## src/rtl/search_data_feeder_if.sv

```systemverilog
`default_nettype none
// +----------------------------------------------------------------------+
// | search_data_feeder_if                                                |
// | Memory read port plus current-row and reference-beat output streams  |
// | of the search data feeder.                                           |
// | Revision: 1.0                                                        |
// +----------------------------------------------------------------------+
interface search_data_feeder_if;
  logic         mem_rd_req;
  logic [19:0]  mem_rd_addr;
  logic         mem_rd_gnt;
  logic         mem_rd_valid;
  logic [511:0] mem_rd_data;
  logic [511:0] current_64pixels;
  logic         in_curr_enable;
  logic [255:0] ref_input;
  logic         ref_valid;
  logic         ref_ready;

  // The feeder side
  modport master (
    output mem_rd_req, mem_rd_addr, current_64pixels, in_curr_enable,
           ref_input, ref_valid,
    input  mem_rd_gnt, mem_rd_valid, mem_rd_data, ref_ready
  );

  // Memory / PE array / reference memory side
  modport slave (
    input  mem_rd_req, mem_rd_addr, current_64pixels, in_curr_enable,
           ref_input, ref_valid,
    output mem_rd_gnt, mem_rd_valid, mem_rd_data, ref_ready
  );
endinterface
`default_nettype wire

```

## src/rtl/search_data_feeder.sv

```systemverilog
`default_nettype none
// +----------------------------------------------------------------------+
// | search_data_feeder                                                   |
// | Fetches CUR_ROWS current-block rows (streamed straight to the PE     |
// | array) then REF_WORDS reference words (buffered, split into two      |
// | 256-bit beats each) with credit-limited outstanding reads.           |
// | Revision: 1.0                                                        |
// +----------------------------------------------------------------------+
module search_data_feeder #(
  parameter int CUR_ROWS   = 64,
  parameter int REF_WORDS  = 96,
  parameter int FIFO_DEPTH = 4
) (
  input  wire        clk,
  input  wire        rst_n,
  input  wire        start,
  input  wire [19:0] cur_base,
  input  wire [19:0] ref_base,
  input  wire [11:0] stride,
  output logic       busy,
  output logic       done,
  search_data_feeder_if.master bus
);

  localparam int c_PW   = (FIFO_DEPTH > 1) ? $clog2(FIFO_DEPTH) : 1;
  localparam int c_CW   = $clog2(FIFO_DEPTH + 1);
  localparam int c_MAXN = (CUR_ROWS > REF_WORDS) ? CUR_ROWS : REF_WORDS;
  localparam int c_RW   = $clog2(c_MAXN + 1);

  typedef enum logic [1:0] {
    ST_IDLE  = 2'd0,
    ST_CUR   = 2'd1,
    ST_REF   = 2'd2,
    ST_DRAIN = 2'd3
  } state_t;

  state_t            r_state;
  logic [19:0]       r_addr;
  logic [19:0]       r_ref_base;
  logic [11:0]       r_stride;
  logic [c_RW-1:0]   r_req_cnt;
  logic [c_CW-1:0]   r_out;      // granted reads not yet returned
  logic [c_CW-1:0]   r_cur_out;  // of those, how many belong to the CUR phase
  logic [c_CW-1:0]   r_count;    // FIFO occupancy in words
  logic [c_PW-1:0]   r_wr_ptr;
  logic [c_PW-1:0]   r_rd_ptr;
  logic              r_half;     // 0: presenting low half of head word
  logic [511:0]      r_cur_data;
  logic              r_cur_en;
  logic              r_done;
  logic [511:0]      r_fifo [FIFO_DEPTH];

  logic w_active, w_credit, w_req, w_grant;
  logic w_ret, w_ret_cur, w_push, w_ref_valid, w_beat, w_pop, w_last;

  function automatic logic [c_PW-1:0] f_ptr_inc(input logic [c_PW-1:0] p);
    return (p == c_PW'(FIFO_DEPTH - 1)) ? '0 : p + 1'b1;
  endfunction

  // Reads are issued only while the returns they produce are guaranteed a
  // slot; since the credit sum cannot grow without a grant, a raised request
  // stays raised with a stable address until it is granted.
  assign w_active    = (r_state == ST_CUR) || (r_state == ST_REF);
  assign w_credit    = ({1'b0, r_out} + {1'b0, r_count}) < (c_CW + 1)'(FIFO_DEPTH);
  assign w_req       = w_active && w_credit;
  assign w_grant     = w_req && bus.mem_rd_gnt;
  // Returns arrive in request order, so the first r_cur_out of them are rows.
  // A return with nothing outstanding is stale (e.g. issued before a reset).
  assign w_ret       = bus.mem_rd_valid && (r_out != '0);
  assign w_ret_cur   = w_ret && (r_cur_out != '0);
  assign w_push      = w_ret && (r_cur_out == '0);
  assign w_ref_valid = (r_count != '0);
  assign w_beat      = w_ref_valid && bus.ref_ready;
  assign w_pop       = w_beat && r_half;
  assign w_last      = w_pop && (r_state == ST_DRAIN) && (r_out == '0) &&
                       (r_count == c_CW'(1));

  assign bus.mem_rd_req       = w_req;
  assign bus.mem_rd_addr      = r_addr;
  assign bus.current_64pixels = r_cur_data;
  assign bus.in_curr_enable   = r_cur_en;
  assign bus.ref_valid        = w_ref_valid;
  assign bus.ref_input        = !w_ref_valid ? '0 :
                                r_half ? r_fifo[r_rd_ptr][511:256] : r_fifo[r_rd_ptr][255:0];
  assign busy                 = (r_state != ST_IDLE);
  assign done                 = r_done;

  // Phase sequencing, per-phase request counting and address generation
  always_ff @(posedge clk or negedge rst_n) begin
    if (!rst_n) begin
      r_state    <= ST_IDLE;
      r_addr     <= '0;
      r_ref_base <= '0;
      r_stride   <= '0;
      r_req_cnt  <= '0;
      r_done     <= 1'b0;
    end else begin
      r_done <= w_last;
      case (r_state)
        ST_IDLE: begin
          if (start) begin
            r_state    <= ST_CUR;
            r_addr     <= cur_base;
            r_ref_base <= ref_base;
            r_stride   <= stride;
            r_req_cnt  <= '0;
          end
        end
        ST_CUR: begin
          if (w_grant) begin
            if (r_req_cnt == c_RW'(CUR_ROWS - 1)) begin
              r_state   <= ST_REF;
              r_req_cnt <= '0;
              r_addr    <= r_ref_base;
            end else begin
              r_req_cnt <= r_req_cnt + 1'b1;
              r_addr    <= r_addr + {8'd0, r_stride};
            end
          end
        end
        ST_REF: begin
          if (w_grant) begin
            if (r_req_cnt == c_RW'(REF_WORDS - 1)) begin
              r_state   <= ST_DRAIN;
              r_req_cnt <= '0;
            end else begin
              r_req_cnt <= r_req_cnt + 1'b1;
              r_addr    <= r_addr + {8'd0, r_stride};
            end
          end
        end
        default: begin
          if (w_last) r_state <= ST_IDLE;
        end
      endcase
    end
  end

  // Outstanding-read bookkeeping, total and CUR-phase share
  always_ff @(posedge clk or negedge rst_n) begin
    if (!rst_n) begin
      r_out     <= '0;
      r_cur_out <= '0;
    end else begin
      case ({w_grant, w_ret})
        2'b10:   r_out <= r_out + 1'b1;
        2'b01:   r_out <= r_out - 1'b1;
        default: ;
      endcase
      case ({w_grant && (r_state == ST_CUR), w_ret_cur})
        2'b10:   r_cur_out <= r_cur_out + 1'b1;
        2'b01:   r_cur_out <= r_cur_out - 1'b1;
        default: ;
      endcase
    end
  end

  // Reference FIFO pointers, occupancy and half-word select
  always_ff @(posedge clk or negedge rst_n) begin
    if (!rst_n) begin
      r_wr_ptr <= '0;
      r_rd_ptr <= '0;
      r_count  <= '0;
      r_half   <= 1'b0;
    end else begin
      if (w_push) r_wr_ptr <= f_ptr_inc(r_wr_ptr);
      if (w_pop)  r_rd_ptr <= f_ptr_inc(r_rd_ptr);
      if (w_beat) r_half   <= ~r_half;
      case ({w_push, w_pop})
        2'b10:   r_count <= r_count + 1'b1;
        2'b01:   r_count <= r_count - 1'b1;
        default: ;
      endcase
    end
  end

  // Reference word storage; occupancy gates the outputs so no reset needed
  always_ff @(posedge clk) begin
    if (w_push) r_fifo[r_wr_ptr] <= bus.mem_rd_data;
  end

  // Current rows bypass the FIFO with a single register stage
  always_ff @(posedge clk or negedge rst_n) begin
    if (!rst_n) begin
      r_cur_data <= '0;
      r_cur_en   <= 1'b0;
    end else begin
      r_cur_en <= w_ret_cur;
      if (w_ret_cur) r_cur_data <= bus.mem_rd_data;
    end
  end

endmodule
`default_nettype wire

```

## src/flat_wrapper.sv

```systemverilog
// flat-port wrapper written by rule: the top's interface ports become plain ports
module search_data_feeder_flat 
#(
  parameter int CUR_ROWS   = 64,
  parameter int REF_WORDS  = 96,
  parameter int FIFO_DEPTH = 4
)
  (clk, rst_n, start, cur_base, ref_base, stride, busy, done, bus_mem_rd_req, bus_mem_rd_addr, bus_current_64pixels, bus_in_curr_enable, bus_ref_input, bus_ref_valid, bus_mem_rd_gnt, bus_mem_rd_valid, bus_mem_rd_data, bus_ref_ready);
  search_data_feeder_if bus_i ();
  input  wire clk;
  input  wire rst_n;
  input  wire start;
  input  wire [19:0] cur_base;
  input  wire [19:0] ref_base;
  input  wire [11:0] stride;
  output logic busy;
  output logic done;
  output wire logic [$bits(bus_i.mem_rd_req)-1:0] bus_mem_rd_req;
  output wire logic [$bits(bus_i.mem_rd_addr)-1:0] bus_mem_rd_addr;
  output wire logic [$bits(bus_i.current_64pixels)-1:0] bus_current_64pixels;
  output wire logic [$bits(bus_i.in_curr_enable)-1:0] bus_in_curr_enable;
  output wire logic [$bits(bus_i.ref_input)-1:0] bus_ref_input;
  output wire logic [$bits(bus_i.ref_valid)-1:0] bus_ref_valid;
  input wire logic [$bits(bus_i.mem_rd_gnt)-1:0] bus_mem_rd_gnt;
  input wire logic [$bits(bus_i.mem_rd_valid)-1:0] bus_mem_rd_valid;
  input wire logic [$bits(bus_i.mem_rd_data)-1:0] bus_mem_rd_data;
  input wire logic [$bits(bus_i.ref_ready)-1:0] bus_ref_ready;
  assign bus_mem_rd_req = bus_i.mem_rd_req;
  assign bus_mem_rd_addr = bus_i.mem_rd_addr;
  assign bus_current_64pixels = bus_i.current_64pixels;
  assign bus_in_curr_enable = bus_i.in_curr_enable;
  assign bus_ref_input = bus_i.ref_input;
  assign bus_ref_valid = bus_i.ref_valid;
  assign bus_i.mem_rd_gnt = bus_mem_rd_gnt;
  assign bus_i.mem_rd_valid = bus_mem_rd_valid;
  assign bus_i.mem_rd_data = bus_mem_rd_data;
  assign bus_i.ref_ready = bus_ref_ready;
  search_data_feeder #(.CUR_ROWS(CUR_ROWS), .REF_WORDS(REF_WORDS), .FIFO_DEPTH(FIFO_DEPTH)) u_core (.clk(clk), .rst_n(rst_n), .start(start), .cur_base(cur_base), .ref_base(ref_base), .stride(stride), .busy(busy), .done(done), .bus(bus_i));
endmodule
```

## config.mk

```make
export PLATFORM = ihp-sg13g2
export DESIGN_NAME = search_data_feeder_flat
export DESIGN_NICKNAME = d
export VERILOG_FILES = /design/src/rtl/search_data_feeder_if.sv /design/src/rtl/search_data_feeder.sv /design/src/flat_wrapper.sv
export SDC_FILE = /design/constraint.sdc
export NUM_CORES = 2
export LEC_CHECK = 0
export BUFFER_PORTS_ARGS = -buffer_cell sg13g2_buf_1
export CAP_MARGIN = 0
export CORE_UTILIZATION = 45
export CTS_CLUSTER_SIZE = 8
export DETAILED_ROUTE_END_ITERATION = 16
export PLACE_DENSITY_LB_ADDON = 0.25
export SYNTH_ARGS = -nofsm -noshare
export SYNTH_HDL_FRONTEND = slang
export SYNTH_SLANG_ARGS = --single-unit
```

## constraint.sdc

```tcl
create_clock -name clk -period 1.7 [get_ports clk]
set_input_delay 0.085 -clock clk [delete_from_list [all_inputs] [get_ports clk]]
set_output_delay 0.085 -clock clk [all_outputs]
set_load 0.01 [all_outputs]
```

Word level (Yosys, flattened, before mapping)
Memory sizes are Yosys's and may differ from the RTL's.
Cells that the tools add are included.
W data, S select, Z words.

cells by class
  add/subtract/negate cells = 11
  $lt $le $gt $ge = 1
  equality and inequality tests = 20
  multiplexer cells = 28
  bitwise logic cells = 1
  reductions and logical operators = 28

operator list
  kind                   number
  $mux W256              2
  $mux W20               5
  $pmux W20 S3           1
  $mux W7                5
  $pmux W7 S3            1
  $add A20 B12 Y20       1
  $pmux W3 S2            3
  $mux W2                8
  $eq A2 B2 Y1 const B   7
  $reduce_bool A3 Y1     4
  $logic_and A1 B1 Y1    11
  $add A3 B1 Y3 const B  3
  $sub A3 B1 Y3 const B  3
  $eq A2 B1 Y1 const B   4
  $ne A2 B2 Y1 const B   4
  $reduce_bool A2 Y1     4
  $add A7 B1 Y7 const B  1
  $eq A7 B6 Y1 const B   1
  $eq A7 B7 Y1 const B   1
  $logic_not A3 Y1       2
  $pmux W2 S3            1
  $reduce_and A6 Y1      1
  $reduce_and A5 Y1      1
  $add A2 B1 Y2 const B  2
  11 further kinds       13

word-level totals
  flip-flop bits (word level) = 589
  memory bits (writable) = 2048
  input bits = 570
  output and inout port bits = 793
  word-level logic and storage cells = 104
  memories kept = 1

memory list
  name           depth  width  rd ports  clocked after Yosys merged registers in  wr ports  RTL line                  RTL
  u_core.r_fifo  4      512    1         0                                        1         search_data_feeder.sv:51  logic [511:0] r_fifo [FIFO_DEPTH];

Longest topological paths before layout
  word-level depth = 8
  gate-level depth with buffers = 13
  depth with buffers taken out = 7

Least setup slack after synthesis
No wires, ideal clock.

  path kind = flip-flop to flip-flop
  from = register u_core.r_addr[9] (netlist: u_core.bus.mem_rd_addr[9])
  to = register u_core.r_addr[17] (netlist: u_core.bus.mem_rd_addr[17])
  setup time = 0.120 ns
  data arrival time = 1.278 ns
  required time = 1.580 ns
  path slack = 0.302 ns
  stages on the path, launching flop included = 12
  buffers on the path = 4
  period minus slack after synthesis = 1.398 ns
  path through = dfrbpq_1 buf_8 and2_1 buf_4 a221oi_1 a221oi_1 a21o_1 buf_4 o21ai_1 buf_8 nor4_1 nand3b_1

on the way
  longest elaborated chain between the ends = 4
  elaborated cells between the ends (all ways) = 6
  classes of those cells = add/sub (1); mux (5)

RTL lines
  element                      RTL line                                              RTL
  from (decl)                  search_data_feeder.sv:38                              logic [19:0] r_addr;
  from (signal assigned)       search_data_feeder.sv:103                             r_addr <= cur_base;
  from (signal assigned)       search_data_feeder.sv:114                             r_addr <= r_ref_base;
  from (signal assigned)       search_data_feeder.sv:117                             r_addr <= r_addr + {8'd0, r_stride};
  $add A20 B12 Y20 *           search_data_feeder.sv:117, search_data_feeder.sv:128
  $mux W20 (on tied branches)  search_data_feeder.sv:123, search_data_feeder.sv:111
  $mux W20 (on tied branches)  search_data_feeder.sv:122, search_data_feeder.sv:110
  $pmux W20 S3 *               search_data_feeder.sv:99                              case (r_state)

Every way passes the cells marked *; elsewhere a longest branch is shown, timed or not. The select of a mux whose other input is x is not followed.
A chain may end at the register's enable or synchronous reset.

Final worst setup path
  from = register u_core.r_out[0]
  to = memory u_core.r_fifo[3][431]

on the way
  longest elaborated chain between the ends = 5

RTL lines
  element                        RTL line                   RTL
  from (decl)                    search_data_feeder.sv:42   logic [c_CW-1:0] r_out;
  from (signal assigned)         search_data_feeder.sv:146  2'b10: r_out <= r_out + 1'b1;
  from (signal assigned)         search_data_feeder.sv:147  2'b01: r_out <= r_out - 1'b1;
  $reduce_bool A3 Y1             search_data_feeder.sv:69   assign w_ret = bus.mem_rd_valid && (r_out != '0);
  $logic_and A1 B1 Y1            search_data_feeder.sv:69
  $logic_and A1 B1 Y1            search_data_feeder.sv:71   assign w_push = w_ret && (r_cur_out == '0);
  $mux W1                        search_data_feeder.sv:179  if (w_push) r_fifo[r_wr_ptr] <= bus.mem_rd_data;
  $mux W1 (implied by the code)  search_data_feeder.sv:179
  to (decl)                      search_data_feeder.sv:51

Every way passes these cells.

==> run summary <==
Total CTS buffers: 411
Cell Chain, Critical Path: nor3_1, nand2b_2, buf_1, buf_1, buf_1, nor2b_2, nand3_1, buf_8, buf_1, buf_4, buf_4, buf_4, mux2_1
Final Instance Count excl. Fillers: 12.8k
Clk Tree Root Cell: buf_16
Syn Area/Cell: 27.3 sq um
Via count: 76.2k
Synthesized instance count: 8013
Sw frac: 0.232
Worst Hold Depth: 4
Worst path depth: 13
Clk buf depth: 4
Final worst-path cycle share: 1.06
Area leader, netlist: dfrbpq_1
Post-place setup slack: -0.256 ns
Num Clock Sinks: 2637
Internal power: 0.221 W
Wirelength per Cell: 38.6 um
Core region area: 481000 sq um
Hpwl dp: 368000 um
Vias in the first global route: 82.8k
Rel. slew slack: 0.846
Clock power frac: 0.198
Top delay family on crit path: buffers and inverters
Dpl cells: 11.4k
Die width: 732 um
Peak Freq: 0.555 GHz
Post-route clock skew: 0.0784 ns
Final worst setup slack: -0.103 ns
Cell mode on critical path: buf_1
Worst endpoint data arrival time: 2.19 ns
Worst R2R Path Depth: 13
Critical path endpoint category: register
DRT iter0 DRCs: 3874
WP buf/inv: 8
WP data required: 2.09 ns
Pins over their fanout limit: 2
Routability Congestion: 0.590
Switching Power: 0.0668 W
Final min period: 1.80 ns
Crit Path Class: register to register
Failing checks: fanout limit, setup timing
Initial antenna violation count: 10
Clk slew on worst S/H paths: 0.02 ns
DR DRC count: 0
Initial Util: 0.454
Die Footprint: 535000 sq um
GR Util All Layers: 0.111
CTS tree: done
Final wirelength: 495000 um
Row cnt: 183
Dominant cells by area after synthesis: dfrbpq_1, mux2_1, mux4_1
Netlist Area Pre-Place: 218000 sq um
Port bufs: 1362
Slew @ Worst Pin: 0.387 ns
Seq/Total Area, Yosys: 0.592
Commonest cells in the netlist: dfrbpq_1, mux2_1, buf_1
Routed Antenna Nets: 0
Hold WS: 0.242 ns
Area delta synth->final: 32.1%
Ys flop type: dfrbpq_1
Power density over the cells: 997 nW/um^2
# fillers: 21.7k
Total Nets Final: 13.4k
Die Y-Extent: 732 um
Post-synthesis cell type count: 39
Hold Path Class: input port to register
CTS H-tree depth: 6
Vias per inst: 5.95
CP max FO: 8
Initial DRT Pass Iterations: 5
Clock latency on the worst-skew pair: 0.52 ns
Synth top area share: 0.592
Flop pwr share: 0.473
Max incr delay on CP: 0.19 ns
Largest net degree at the start of global routing: 17
Fraction of layout cells with a size suffix above 1: 0.146
Critical-path top delay cell: mux2_1
Power Total: 0.288 W
Peak supply drop: 15900 uV
RSZ-0062 raised after global routing: true
I/O pin total: 1363
Status: finished with violations
# setup viols final: 68
GRT overflow: 0
Static Leakage: 14900 nW
Synth warn: 1
Setup_tns: -2.93 ns
Maxcap violations: 0
Final Hold Fails: 0
Slew Viols, Final: 0
CP Launch Type: register
Well Taps: 0
Logic pwr share: 0.329
Top-count cell post-synth: dfrbpq_1
Synth Register Bits: 2637
First-pass GRT wire length: 695000 um
[cell families (layout without fill, tap and decap cells)]
| kind of cell | Yosys count | count (layout) | synth area share |
|---|---|---|---|
| mux | 3107 | 3107 | 0.305 |
| xor+xnor | 27 | 27 | 0.00179 |
| buf+inv | 1134 | 3884 | 0.0569 |
| compound gates | 384 | 384 | 0.0166 |
| other cells | 1 | 2049 | 0.0000332 |
| flops | 2637 | 2637 | 0.592 |
| simple gates | 723 | 723 | 0.0283 |
[registers in the layout, indices dropped and copies added (netlist names), 7 cells and up]
register and count:
u_core.r_req_cnt 7, u_core.r_stride 12, u_core.r_fifo 2048, u_core.bus.current_64pixels 512, u_core.r_ref_base 20, u_core.bus.mem_rd_addr 20
[per-layer routing]
metal,vias to the layer above,routed length (um),track usage
Metal4,34,9790,0.00170
Metal1,38700,-,-
Metal5,-,405,0.000145
Metal2,36300,256000,0.256
Metal3,1241,228000,0.192
[path summary, 6_finish.rpt]
kind	startpoint	to	slack (ns)
setup reg to reg	u_core.r_out[0]	u_core.r_fifo[3][431]	-0.10
min in group asynchronous	rst_n	u_core.bus.current_64pixels[55]	0.46
hold reg to reg	u_core.bus.current_64pixels[311]	u_core.bus.current_64pixels[311]	0.31
max in group asynchronous	rst_n	u_core.bus.current_64pixels[327]	0.68
hold / removal	stride[10]	u_core.r_stride[10]	0.24
setup / recovery	u_core.r_out[0]	u_core.r_fifo[3][431]	-0.10
[placed cells by master, fill, tap and decap left out, types with 7 or more instances in the layout]
| master | Yosys | final |
|---|---|---|
| a221oi_1 | 9 | 9 |
| a21oi_1 | 294 | 94 |
| buf_1 | 673 | 1539 |
| tiehi | 1 | 2048 |
| dlygate4sd3_1 | 0 | 812 |
| or4_1 | 7 | 7 |
| nor3_1 | 13 | 12 |
| nor2_1 | 42 | 40 |
| mux2_1 | 2595 | 2595 |
| buf_4 | 128 | 158 |
| nand2_1 | 288 | 166 |
| nand2_2 | 1 | 123 |
| nand4_1 | 9 | 9 |
| buf_2 | 123 | 367 |
| xnor2_1 | 21 | 21 |
| nor3_2 | 6 | 7 |
| nand3_1 | 30 | 30 |
| nand3b_1 | 8 | 8 |
| inv_1 | 19 | 19 |
| nand2b_1 | 264 | 262 |
| a22oi_1 | 20 | 20 |
| and2_1 | 15 | 15 |
| dfrbpq_2 | 0 | 7 |
| dfrbpq_1 | 2637 | 2630 |
| mux4_1 | 512 | 512 |
| o21ai_1 | 47 | 47 |
| a21oi_2 | 3 | 203 |
| buf_8 | 188 | 401 |
| a21o_1 | 11 | 11 |
| buf_16 | 0 | 585 |
| nor4_1 | 8 | 8 |
[power groups by stage]
stage          Sequential, W  Combinational (W)  Clock (W)
6_report               0.136             0.0945     0.0570
5_1_grt                0.138              0.100     0.0596
4_1_cts                0.136             0.0879     0.0572
3_5_place_dp           0.136             0.0762          0
3_3_place_gp           0.135             0.0753          0
2_1_floorplan          0.133             0.0516          0
[layout make-up]
cell class                      instances  area, sq um  area share
Antenna cell                            1         5.44   0.0000189
Timing Repair Buffer                 3420        46000       0.159
Sequential cell                      2637       129000       0.448
Multi-Input combinational cell       4241        78300       0.271
Tie cell                             2048        14900      0.0515
Inverter                               22          129    0.000446
Clock buffer                          442        20000      0.0694
[stage by stage]
stage	utilization	instance area, sq um
floorplan	-	233000
global placement	0.506	244000
detailed placement	0.506	244000
CTS	0.583	281000
global route	0.599	289000
finish	0.599	289000
[worst min-delay path, delay by kind of cell]
family          cells  cell delay, ns
simple gates        1            0.04
buf+inv             2            0.48
compound gates      1            0.05
[what timing repair did]
action | 4_1_cts | 5_1_grt
gates resized for setup | 957 | 540
setup endpoints to repair | 358 | 880
endpoints found under the hold margin | 2638 | 915
hold buffers | 605 | 207
cloned | 0 | 0
pin swaps | 96 | 120
setup buffers | 54 | 85
No activity file was read; power rests on OpenSTA's default activity.
